--- src/rtl/clk_enable_bank_if.sv ---
// Bundled control and output signals of clk_enable_bank.
// The master drives the controls and reads the tick and level outputs.
interface clk_enable_bank_if #(
    parameter int NUM_CH = 4,
    parameter int CNT_W  = 27,
    parameter int SEL_W  = 3
);
    logic              sync;
    logic              hold;
    logic              div_wr;
    logic [SEL_W-1:0]  div_sel;
    logic [CNT_W-1:0]  div_data;
    logic [NUM_CH-1:0] tick;
    logic [NUM_CH-1:0] level;

    modport master (
        output sync, hold, div_wr, div_sel, div_data,
        input  tick, level
    );

    modport slave (
        input  sync, hold, div_wr, div_sel, div_data,
        output tick, level
    );
endinterface

--- src/rtl/clk_enable_bank.sv ---
// Multi-channel timebase. Each channel produces a one-cycle tick enable and a 50% level.
// Optional CLKDIV_RUNTIME_EN adds writable divisors. Without it, the divisors are the DIVS constants.
module clk_enable_bank #(
    parameter int NUM_CH = 4,
    parameter int CNT_W  = 27,
    parameter logic [NUM_CH*CNT_W-1:0] DIVS = {27'd33_333_333, 27'd200_000,
                                               27'd50_000_000, 27'd100_000_000},
    parameter int SEL_W  = 3
) (
    input logic              clk,
    input logic              RESET,
    clk_enable_bank_if.slave bus
);
    logic [CNT_W-1:0]  div_eff [NUM_CH];
    logic [NUM_CH-1:0] wr_hit;

    logic [CNT_W-1:0]  cnt_q [NUM_CH];
    logic [CNT_W-1:0]  cnt_d [NUM_CH];
    logic [NUM_CH-1:0] tick_q, tick_d;
    logic [NUM_CH-1:0] level_q, level_d;

`ifdef CLKDIV_RUNTIME_EN
    logic [CNT_W-1:0] div_q [NUM_CH];
    logic [CNT_W-1:0] div_d [NUM_CH];

    // A select at or above NUM_CH matches no channel, so that write is dropped.
    always_comb begin
        wr_hit = '0;
        for (int i = 0; i < NUM_CH; i++) begin
            wr_hit[i]  = bus.div_wr && (bus.div_sel == SEL_W'(i));
            div_d[i]   = wr_hit[i] ? bus.div_data : div_q[i];
            div_eff[i] = div_q[i];
        end
    end

    // NOTE: the divisor bank is a handful of flops, so it takes the DIVS values on reset.
    always_ff @(posedge clk or negedge RESET) begin
        if (!RESET) begin
            for (int i = 0; i < NUM_CH; i++) begin
                div_q[i] <= DIVS[i*CNT_W +: CNT_W];
            end
        end else begin
            div_q <= div_d;
        end
    end
`else
    logic [SEL_W-1:0] unused_div_sel;
    logic             unused_div_bits;
    assign unused_div_sel  = bus.div_sel;
    assign unused_div_bits = ^{bus.div_wr, bus.div_data};

    always_comb begin
        wr_hit = '0;
        for (int i = 0; i < NUM_CH; i++) begin
            div_eff[i] = DIVS[i*CNT_W +: CNT_W];
        end
    end
`endif

    // Per-channel priority: sync, then write, then hold or disabled, then count.
    always_comb begin
        // NOTE: every output gets a default first, so no path can infer a latch.
        tick_d  = '0;
        level_d = level_q;
        for (int i = 0; i < NUM_CH; i++) begin
            cnt_d[i] = cnt_q[i];
            if (bus.sync || wr_hit[i]) begin
                cnt_d[i]   = '0;
                level_d[i] = 1'b0;
            end else if (div_eff[i] == '0) begin
                cnt_d[i] = '0;
            end else if (bus.hold) begin
                cnt_d[i] = cnt_q[i];
            end else if (cnt_q[i] == div_eff[i] - CNT_W'(1)) begin
                cnt_d[i]   = '0;
                tick_d[i]  = 1'b1;
                level_d[i] = ~level_q[i];
            end else begin
                cnt_d[i] = cnt_q[i] + CNT_W'(1);
            end
        end
    end

    // NOTE: sequential state uses non-blocking assignments, so every flop samples pre-edge values.
    always_ff @(posedge clk or negedge RESET) begin
        if (!RESET) begin
            for (int i = 0; i < NUM_CH; i++) begin
                cnt_q[i] <= '0;
            end
            tick_q  <= '0;
            level_q <= '0;
        end else begin
            cnt_q   <= cnt_d;
            tick_q  <= tick_d;
            level_q <= level_d;
        end
    end

    assign bus.tick  = tick_q;
    assign bus.level = level_q;
endmodule

--- src/flat_wrapper.sv ---
// flat-port wrapper written by rule: the top's interface ports become plain ports
module clk_enable_bank_flat 
#(
    parameter int NUM_CH = 4,
    parameter int CNT_W  = 27,
    parameter logic [NUM_CH*CNT_W-1:0] DIVS = {27'd33_333_333, 27'd200_000,
                                               27'd50_000_000, 27'd100_000_000},
    parameter int SEL_W  = 3
)
  (clk, RESET, bus_sync, bus_hold, bus_div_wr, bus_div_sel, bus_div_data, bus_tick, bus_level);
  clk_enable_bank_if #(.NUM_CH(NUM_CH), .CNT_W(CNT_W), .SEL_W(SEL_W)) bus_i ();
  input logic clk;
  input logic RESET;
  input wire logic [$bits(bus_i.sync)-1:0] bus_sync;
  input wire logic [$bits(bus_i.hold)-1:0] bus_hold;
  input wire logic [$bits(bus_i.div_wr)-1:0] bus_div_wr;
  input wire logic [$bits(bus_i.div_sel)-1:0] bus_div_sel;
  input wire logic [$bits(bus_i.div_data)-1:0] bus_div_data;
  output wire logic [$bits(bus_i.tick)-1:0] bus_tick;
  output wire logic [$bits(bus_i.level)-1:0] bus_level;
  assign bus_i.sync = bus_sync;
  assign bus_i.hold = bus_hold;
  assign bus_i.div_wr = bus_div_wr;
  assign bus_i.div_sel = bus_div_sel;
  assign bus_i.div_data = bus_div_data;
  assign bus_tick = bus_i.tick;
  assign bus_level = bus_i.level;
  clk_enable_bank #(.NUM_CH(NUM_CH), .CNT_W(CNT_W), .DIVS(DIVS), .SEL_W(SEL_W)) u_core (.clk(clk), .RESET(RESET), .bus(bus_i));
endmodule
--- config.mk ---
export PLATFORM = asap7
export DESIGN_NAME = clk_enable_bank_flat
export DESIGN_NICKNAME = d
export VERILOG_FILES = /design/src/rtl/clk_enable_bank_if.sv /design/src/rtl/clk_enable_bank.sv /design/src/flat_wrapper.sv
export SDC_FILE = /design/constraint.sdc
export NUM_CORES = 1
export LEC_CHECK = 0
export BUFFER_PORTS_ARGS = -buffer_cell BUFx2_ASAP7_75t_R
export CAP_MARGIN = 20
export CORE_MARGIN = 1
export CORE_UTILIZATION = 30
export CORNER = WC
export CTS_CLUSTER_DIAMETER = 30
export DETAILED_ROUTE_END_ITERATION = 8
export GPL_TIMING_DRIVEN = 1
export SLEW_MARGIN = 20
export SYNTH_ARGS = -nofsm -noshare
export SYNTH_HDL_FRONTEND = slang
export SYNTH_SLANG_ARGS = --single-unit
export TNS_END_PERCENT = 1
--- constraint.sdc ---
# times in ps, capacitances in fF
create_clock -name clk -period 810 [get_ports clk]
set_input_delay 121.5 -clock clk [delete_from_list [all_inputs] [get_ports clk]]
set_output_delay 121.5 -clock clk [all_outputs]
set_load 1 [all_outputs]
==> Yosys cells after proc, flatten, opt, wreduce, memory -nomap -nowiden <==
Cells that the tools add are included.
{ "totals": {"reg_bits": 116, "in_bits": 35, "output_inout_bits": 8, "word_cells": 66} }
{ "op_classes": {"n_mux": 36, "n_eq_ne": 5, "reduce_logical": 8, "addsub": 4, "bitwise": 4} }
{ "ops": {"columns": ["cell", "n"], "rows": [
  ["$mux 27", 12],
  ["$add 27x1->27 const B", 4],
  ["$eq 27x18->1 const B", 1],
  ["$eq 27x25->1 const B", 1],
  ["$eq 27x26->1 const B", 1],
  ["$eq 27x27->1 const B", 1],
  ["$mux 1", 24],
  ["$reduce_and 2->1", 4],
  ["$reduce_bool 2->1", 4],
  ["$not 1->1", 4],
  ["$ne 2x2->1 const B", 1]
]} }

==> Depth between registers and ports, before layout <==
Gate-level depths: netlist (run 1).
{ "logic_depth": {"ltp_word": 4, "mapped_depth": 8, "depth_no_buf": 5} }

==> Worst setup path after synthesis (run 1) <==
Ideal clock, no wire load.
{ "synth_path": {"path_type": "input -> register", "startpoint": "input port bus_hold", "endpoint": "register u_core.cnt_q[53] in the netlist's numbering", "setup_time_ps": 33.9, "t_arrival_ps": 466.1, "cell_stages": 7, "required_time_ps": 776.1, "setup_slack_ps": 310.0, "path_buffers": 2, "path_cell_list": "BUFx3 OR4x1 BUFx3 OR5x1 OR3x1 XOR2x2 AND2x2"} }
{ "synth_between": {"elab_chain_len": 1} }
{ "synth_rtl": {"columns": ["item", "line", "text"], "rows": [
  ["start: declaration", "flat_wrapper.sv:15", "input wire logic [$bits(bus_i.hold)-1:0] bus_hold;"],
  ["$ne 2x2->1 (no line)", null, null],
  ["end signal: assignment", "clk_enable_bank.sv:93", "cnt_q <= cnt_d;"],
  ["end: declaration", "clk_enable_bank.sv:17", "logic [CNT_W-1:0] cnt_q [NUM_CH];"]
]} }
Every way passes these cells.
A chain may end at the register's enable or synchronous reset.

==> Worst setup path in the final report (run 1) <==
{ "layout_path": {"startpoint": "register u_core.cnt_q[0] in the netlist's numbering", "endpoint": "register u_core.cnt_q[17] in the netlist's numbering"} }
{ "layout_between": {"elab_chain_len": 4, "elab_cells_between_ends": 5, "cone_classes": "add/sub (1); eq/ne (1); mux (3)"} }
{ "layout_rtl": {"columns": ["item", "line", "text"], "rows": [
  ["$add 27x1->27 or $eq 27x25->1 (tied branches)", "clk_enable_bank.sv:79, clk_enable_bank.sv:74", null],
  ["$mux 27 (*)", "clk_enable_bank.sv:74", "end else if (cnt_q[i] == div_eff[i] - CNT_W'(1)) begin"],
  ["$mux 27 (*)", "clk_enable_bank.sv:72", "end else if (bus.hold) begin"],
  ["$mux 27 (*)", "clk_enable_bank.sv:67", "if (bus.sync || wr_hit[i]) begin"]
]} }
Every way passes the cells marked *; elsewhere a longest branch is shown, timed or not. The select of a mux whose other input is x is not followed.

==> flow_summary.yaml, run 1 <==
cells_and_area:
  layout.nets: 768
  drive_above_1_share_pct: 24.8
  diodes: 0
  n_fill_cell: 1448
  area_growth_pct: 13.4
  stdcell_area_um2: 107
power:
  powerDensity_nw_per_um2: 2210
  peakVddDrop_v: 0.00112
  leakage_nw: 1070
synth:
  synth_top_area_cell: "DFFASRHQNx1"
  synthCells: 612
  synth_comb_area_leader: "simple AND/OR/NAND/NOR gates"
  synth_cell_types: 37
  synth.area.top_cells: "DFFASRHQNx1 47%, OR3x1 5.7%, XOR2x2 5.6%"
  synthAdderAreaFrac_pct: 0
  synth_compound_area_share_pct: 8.29
  synth_common_cells: "116 x DFFASRHQNx1, 61 x OR3x1, 50 x AND3x1, 48 x OR4x1, 47 x AND2x2"
  synth.top_cell.area_share_pct: 46.8
  synthArstFlopShare_pct: 100
  syn-cell-area_um2: 93.9
  ys_seq_elements: 116
  yosysMostFrequentCell: "DFFASRHQNx1"
  ys_seq_area_share_pct: 46.8
  synth_xor_area_share_pct: 7.36
  synth_flop_cell: "DFFASRHQNx1"
  synth-simple-area-share_pct: 33.5
  yosysWarnings: 1
  synth_area_per_cell_um2: 0.153
detailed_routing:
  route.m4.wl_um: 95
  vias_per_cell: 7.00
  drtPass1Iterations: 4
  drt-m2-wl_um: 706
  wirelength_um: 1670
  ant_nets: 0
  drc_errors: 0
  vias: 6135
  avgRoutedWirePerCell_um: 1.91
  route.m3.wl_um: 846
  drt-initial-drc-count: 129
timing:
  finalSetupViolCount: 0
  max-slew-margin-rel_pct: 38.1
  period_needed_ps: 533
  rsz0062_at_grt: "false"
  tns_ps: 0
  clock_skew_ps: 8.05
  finalHoldViolCount: 0
  fmax_mhz: 1880
  maxSlewViolCount: 0
  holdWs_ps: 28.6
  period_share_pct: 65.8
  worst_pin_slew_ps: 198
grt:
  grtUsagem2_pct: 12.6
  top_usage_layer: "M2"
  grt_max_degree: 60
  grt_use_m4_pct: 1.56
  global_route.usage.m3_pct: 10.7
  grt_pass1_wl_um: 2700
  grt.total_usage_pct: 5.34
  grt_overflow: 0
  grt_pass1_vias: 5594
critical_path:
  crit_chain: "OR4x2 > OR5x1 > OR3x1 > XOR2x2 > AND2x2"
  crit_slowest_cell: "DFFASRHQNx1"
  cp_data_arrival_time_ps: 622
  path_class: "reg2reg"
  max_stage_delay_ps: 135
  required_ps: 899
  cp-end-kind: "flip-flop"
  critPathLaunchType: "flip-flop"
  crit_fanout: 8
worst_hold_path:
  min_path_type: "in2async"
clock_network:
  numCtsBuffers: 17
  postCtsSetupRepairBufs: 0
  cts_tree: "built"
  clock_sinks: 116
  h-tree-depth: 4
  root_buffer: "BUFx4"
  insertion_delay_ps: 124
  cts_hold_buffers: 0
  clockBufferDepth: 2
  clk_pin_slew_ps: 22
  post_cts_resized: 0
placed_design:
  place.gp.congestion: 0.552
  dpl_cell_area_um2: 102
  hpwl_um: 1120
  numPortBuffers: 11
outcome:
  status: "finished, final reports clean"
floorplanning:
  start_util_pct: 30.3
  chipWidth_um: 19.7
  die-height_um: 19.7
  die_area_um2: 388
  rows: 65
  core_um2: 310
  ioPinCount: 43
job:
  cap_violations: 0
==> worst max-delay path: cells and delay by family, from the launching register on <==
family / cells / cell delay, ps
simple gates: 4 / 305
flops: 1 / 135
xor+xnor: 1 / 57
==> flip-flops by register name, summed over array words and instances, names as in the netlist <==
name	flops
u_core.bus.level	4
u_core.bus.tick	4
u_core.cnt_q	108
==> final timing paths <==
kind	endpoint	slack [ps]	depth (start not counted)	start
max	u_core.cnt_q[17]	277	5	u_core.cnt_q[0]
min	u_core.cnt_q[9]	29	1	RESET
max reg2reg	u_core.cnt_q[17]	277	5	u_core.cnt_q[0]
min reg2reg	u_core.cnt_q[86]	84	1	u_core.cnt_q[86]
max in group asynchronous	u_core.cnt_q[63]	590	2	RESET
min in group clk	u_core.cnt_q[89]	47	2	bus_sync
==> power by group <==
part	switching (mW)	total, mW	leakage [nW]	internal, mW
registers	0.00128	0.0754	210	0.0739
logic	0.0104	0.0142	766	0.00302
clock network	0.0589	0.146	98.4	0.0873
==> cells in the final DEF, fill, tap and decap left out, drive strengths merged <==
cell type,count
XOR2,33
NAND3,2
OA211,6
XNOR2,10
AO211,3
OA21,5
AND4,11
OAI22,1
BUF,36
AO22,1
AO21,10
AND3,51
AOI211,1
NOR3,6
NOR2,10
OA31,2
OAI21,27
DFFASRHQN,116
OR2,26
AOI21,7
OR3,61
OR5,22
INV,41
OR4,51
TIEHI,116
NAND2,38
AND5,4
AO221,1
AND2,48
==> cell type report <==
| cell class | count | area, um^2 | share of cell area (%) |
|---|---|---|---|
| timing repair buffer | 15 | 1.20 | 1.12 |
| clock inverter | 11 | 0.889 | 0.835 |
| inverter | 30 | 1.34 | 1.26 |
| sequential | 116 | 44.0 | 41.3 |
| clock buffer | 21 | 4.13 | 3.87 |
| tie | 116 | 5.07 | 4.76 |
| tap | 130 | 3.79 | 3.56 |
| multi-input combinational | 437 | 46.1 | 43.3 |
==> per-layer routing <==
| metal | part of all wire, % | up-vias |
|---|---|---|
| M7 | 0 | - |
| M6 | 0 | 0 |
| M5 | 1.4 | 0 |
| M4 | 5.7 | 26 |
| M3 | 51 | 230 |
| M2 | 42 | 3564 |
| M1 | - | 2315 |
==> cell families (layout without fill, tap and decap cells) <==
family	after synthesis	count (layout)
compound gates	64	64
xor+xnor	43	43
buf+inv	58	77
flops	116	116
other cells	1	116
simple gates	330	330
==> per-stage QoR <==
step                      cells  setup WS [ps]  utilization, %  power (mW)
after detailed placement    844            256            32.8      0.0914
after global routing        876            270            34.4       0.244
after floorplan             727            310               -      0.0880
final                       876            277            34.4       0.236
after CTS                   876            282            34.4       0.238
after global placement      844            257            32.8      0.0913
(Power assumes the default switching activity.)
==> run 2: changes to the inputs <==
Clock period 810 ps to 432 ps, I/O delays scaled along.
==> flow_summary.yaml, run 2 (synthesis results as in run 1) <==
timing:
  finalHoldViolCount: 0
  maxSlewViolCount: 0
  max-slew-margin-rel_pct: 64.2
  tns_ps: -327
  period_share_pct: 105
  worst_pin_slew_ps: 114
  period_needed_ps: 455
  fmax_mhz: 2200
  rsz0062_at_grt: "true"
  finalSetupViolCount: 30
  timing.final.ws_setup_ps: -23.1
  clock_skew_ps: 8.61
  holdWs_ps: 4.59
placed_design:
  hpwl_um: 1340
  numPortBuffers: 11
  place.gp.congestion: 0.541
grt:
  grt.total_usage_pct: 5.89
  grt_pass1_vias: 6189
  grt_pass1_wl_um: 2990
  grt_overflow: 0
  grt_max_degree: 45
power:
  switchingPower_mw: 0.127
  clkPwrFrac_pct: 61.6
  powerDensity_nw_per_um2: 3780
  p_comb_share_pct: 7.2
  seq_power_share_pct: 31.3
  peakVddDrop_v: 0.00176
  power.internal_mw: 0.318
  leakage_nw: 1320
  power_mw: 0.447
  p_sw_share_pct: 28.5
critical_path:
  crit_slowest_cell: "DFFASRHQNx1"
  cp-end-kind: "flip-flop"
  max_stage_delay_ps: 98
  crit_fanout: 6
  required_ps: 520
  path_class: "reg2reg"
  cp_data_arrival_time_ps: 543
  critPathLaunchType: "flip-flop"
  crit_chain: "OR4x2 > OR5x1 > OR3x1 > XOR2x2 > AND2x2"
clock_network:
  clockBufferDepth: 2
  insertion_delay_ps: 123
  h-tree-depth: 4
  root_buffer: "BUFx4"
  cts_tree: "built"
  numCtsBuffers: 17
  clock_sinks: 116
  clk_pin_slew_ps: 21
cells_and_area:
  layout_commonest_cell: "BUFx2"
  drive_above_1_share_pct: 37.4
  area_growth_pct: 26.0
  largest-register: "u_core.cnt_q"
  layout.nets: 918
  diodes: 0
  fin_util_pct: 38.2
  largest_register_ffs: 108
  mostFrequentLayoutCells: "139 x BUFx2, 116 x DFFASRHQNx1, 116 x TIEHIx1"
floorplanning:
  die_area_um2: 388
  die-height_um: 19.7
  ioPinCount: 43
  rows: 65
  core_um2: 310
  chipWidth_um: 19.7
  start_util_pct: 30.3
outcome:
  status: "complete, but fails checks"
  violations: "negative setup slack"
detailed_routing:
  wirelength_um: 1820
  vias_per_cell: 6.59
  drc_errors: 0
  route.m4.wl_um: 94
  ant_nets: 0
  drtPass1Iterations: 3
  drt-m2-wl_um: 774
  drt-initial-drc-count: 87
  route.m3.wl_um: 933
  avgRoutedWirePerCell_um: 1.78
  vias: 6752
job:
  cap_violations: 0
worst_hold_path:
  min_path_type: "in2async"
==> run 2: power by group through the flow <==
stage          clock network, mW  logic, mW  registers (mW)
4_1_cts                    0.278     0.0321           0.140
6_report                   0.275     0.0320           0.140
3_3_place_gp                   0     0.0312           0.143
2_1_floorplan                  0     0.0204           0.144
5_1_grt                    0.288     0.0344           0.140
3_5_place_dp                   0     0.0314           0.143
==> run 2: what timing repair did <==
item,in CTS,in global routing
setup endpoints to repair,36,52
pin swaps,40,15
hold endpoints to repair,38,0
hold buffers,3,0
setup buffers,5,0
==> run 2: worst max-delay path, delay by kind of cell, from the launching register on <==
kind / cells / cell delay [ps]
AND/OR/NAND/NOR: 4 / 268
flip-flops: 1 / 98
XOR/XNOR: 1 / 55
==> run 2: path summary, 6_finish.rpt <==
check                                  from                to  slack, ps  cells past startpoint
max                         u_core.cnt_q[0]  u_core.cnt_q[17]        -23                      5
max in group asynchronous             RESET  u_core.cnt_q[30]        367                      3
min                                   RESET  u_core.cnt_q[18]          5                      3
min in group clk                   bus_sync  u_core.cnt_q[33]         20                      4
max reg2reg                 u_core.cnt_q[0]  u_core.cnt_q[17]        -23                      5
min reg2reg                u_core.cnt_q[49]  u_core.cnt_q[49]         97                      1
==> run 2: layer usage <==
metal	up-vias	share of wire (%)	track usage (%)
M2	3904	42	14.2
M5	0	1.1	1.12
M1	2613	-	-
M3	212	51	12.0
M6	0	0	0
M4	23	5.2	1.35
M7	-	0	0
==> run 2: stage by stage <==
| stage | area [um^2] | setup slack [ps] | instances |
|---|---|---|---|
| final | 118 | -23.1 | 1024 |
| after CTS | 118 | -21.5 | 1024 |
| after global placement | 112 | -24.2 | 986 |
| after global routing | 118 | -31.9 | 1024 |
| after floorplan | 99.0 | -51.4 | 727 |
| after detailed placement | 112 | -28.0 | 986 |
==> run 2: final cells by class <==
cell class,count,area [um^2]
clock buffers,23,4.45
inverters,30,1.34
tie cells,116,5.07
well taps,130,3.79
clock inverters,7,0.554
fillers,1490,192
flip-flops and latches,116,44.0
multi-input cells,437,46.4
repair buffers,165,12.8
==> run 3: changes to the inputs <==
Settings changed: CTS_BUF_LIST from default to BUFx4_ASAP7_75t_R BUFx8_ASAP7_75t_R BUFx16f_ASAP7_75t_R.
==> flow_summary.yaml, run 3 (synthesis results as in run 1) <==
grt:
  grt_pass1_vias: 6225
  grt_max_degree: 45
  grt_overflow: 0
  grt_pass1_wl_um: 3000
  grt.total_usage_pct: 5.94
clock_network:
  clock_sinks: 116
  root_buffer: "BUFx4"
  insertion_delay_ps: 158
  clk_pin_slew_ps: 20
  h-tree-depth: 4
  cts_tree: "built"
  clockBufferDepth: 2
  numCtsBuffers: 17
cells_and_area:
  n_fill_cell: 1494
  fin_util_pct: 38.9
  diodes: 0
  layout.nets: 923
  largest_register_ffs: 108
  multi_input_area_um2: 46.4
  area_growth_pct: 28.3
  layout_commonest_cell: "BUFx2"
  drive_above_1_share_pct: 37.7
  fin_cells: 1029
  mostFrequentLayoutCells: "144 x BUFx2, 116 x DFFASRHQNx1, 116 x TIEHIx1"
  seqCellArea_um2: 44.0
  largest-register: "u_core.cnt_q"
critical_path:
  critPathMostFrequentCell: "OR4x1"
  crit_chain: "OR4x1 > OR4x1 > BUFx2 > OR3x1 > XOR2x2 > AND2x2"
  crit_buf_inv: 1
  crit_slowest_cell: "DFFASRHQNx1"
  max_stage_delay_ps: 92
  path_class: "reg2reg"
  crit_fanout: 5
  cp_data_arrival_time_ps: 580
  cp-end-kind: "flip-flop"
  required_ps: 553
  path_delay_family: "simple AND/OR/NAND/NOR gates"
  critPathLaunchType: "flip-flop"
timing:
  finalHoldViolCount: 0
  clock_skew_ps: 11.5
  rsz0062_at_grt: "true"
  fmax_mhz: 2180
  worst_pin_slew_ps: 155
  timing.final.ws_setup_ps: -27.2
  period_share_pct: 106
  period_needed_ps: 459
  holdWs_ps: 14.8
  max-slew-margin-rel_pct: 51.5
  finalSetupViolCount: 34
  maxSlewViolCount: 0
placed_design:
  pre_cts_slack_ps: -28.0
  numPortBuffers: 11
  hpwl_um: 1340
  dp_cells: 986
  place.gp.congestion: 0.541
power:
  peakVddDrop_v: 0.00270
  powerDensity_nw_per_um2: 4480
  leakage_nw: 1370
  power_mw: 0.540
floorplanning:
  core_um2: 310
  die-height_um: 19.7
  ioPinCount: 43
  chipWidth_um: 19.7
  die_area_um2: 388
  start_util_pct: 30.3
  rows: 65
detailed_routing:
  drc_errors: 0
  wirelength_um: 1820
  drtPass1Iterations: 4
  vias_per_cell: 6.58
  avgRoutedWirePerCell_um: 1.77
  drt-initial-drc-count: 106
  vias: 6772
  ant_nets: 0
outcome:
  violations: "negative setup slack"
  status: "complete, but fails checks"
worst_hold_path:
  min_path_type: "in2async"
job:
  cap_violations: 0
run 3: changes by cell type in the layout (fill, tap and decap cells not counted), sizes merged:
cell	change
BUF	+4
INV	+1
run 3: layer usage:
metal	track usage (%)	vias to the layer above	wire, um
M6	0	0	0
M5	1.12	0	21
M4	1.55	26	105
M1	-	2623	-
M3	12.0	231	936
M7	0	-	0
M2	14.2	3892	760
run 3: per-stage QoR:
stage          TNS, ps  area (um^2)
3_3_place_gp      -264          112
5_1_grt           -827          121
2_1_floorplan     -769         99.0
4_1_cts           -413          120
6_report          -414          121
3_5_place_dp      -300          112
run 3: area by class of cell:
cell class	instances	share of cell area (%)
Inverter	30	1.11
Timing Repair Buffer	170	11.0
Tie cell	116	4.21
Tap cell	130	3.15
Clock inverter	8	0.508
Clock buffer	22	5.07
Multi-Input combinational cell	437	38.5
Sequential cell	116	36.5
run 3: worst paths after layout:
path                       cells after the start              from  slack, ps               end
max                                            6  u_core.cnt_q[82]        -27  u_core.cnt_q[99]
max reg2reg                                    6  u_core.cnt_q[82]        -27  u_core.cnt_q[99]
min                                            5             RESET         15  u_core.cnt_q[18]
min in group clk                               5          bus_sync         22  u_core.cnt_q[89]
max in group asynchronous                      5             RESET        345  u_core.cnt_q[33]
min reg2reg                                    1  u_core.cnt_q[49]         97  u_core.cnt_q[49]
run 3: power by group:
group | leakage, nW | switching (mW) | total, mW | internal [mW]
Combinational | 1020 | 0.0222 | 0.0325 | 0.00924
Sequential | 210 | 0.000958 | 0.140 | 0.139
Clock | 140 | 0.119 | 0.367 | 0.249
Total | 1370 | 0.142 | 0.540 | 0.397
run 3: what timing repair did:
| item | CTS | global route |
|---|---|---|
| hold buffers | 7 | 1 |
| setup endpoints to repair | 43 | 58 |
| endpoints found under the hold margin | 47 | 1 |
| pin swaps | 46 | 18 |
| setup buffers | 5 | 0 |
run 3: tightest hold or removal path: cells and delay by family:
kind / cells / cell delay, ps
buffers and inverters: 5 / 148
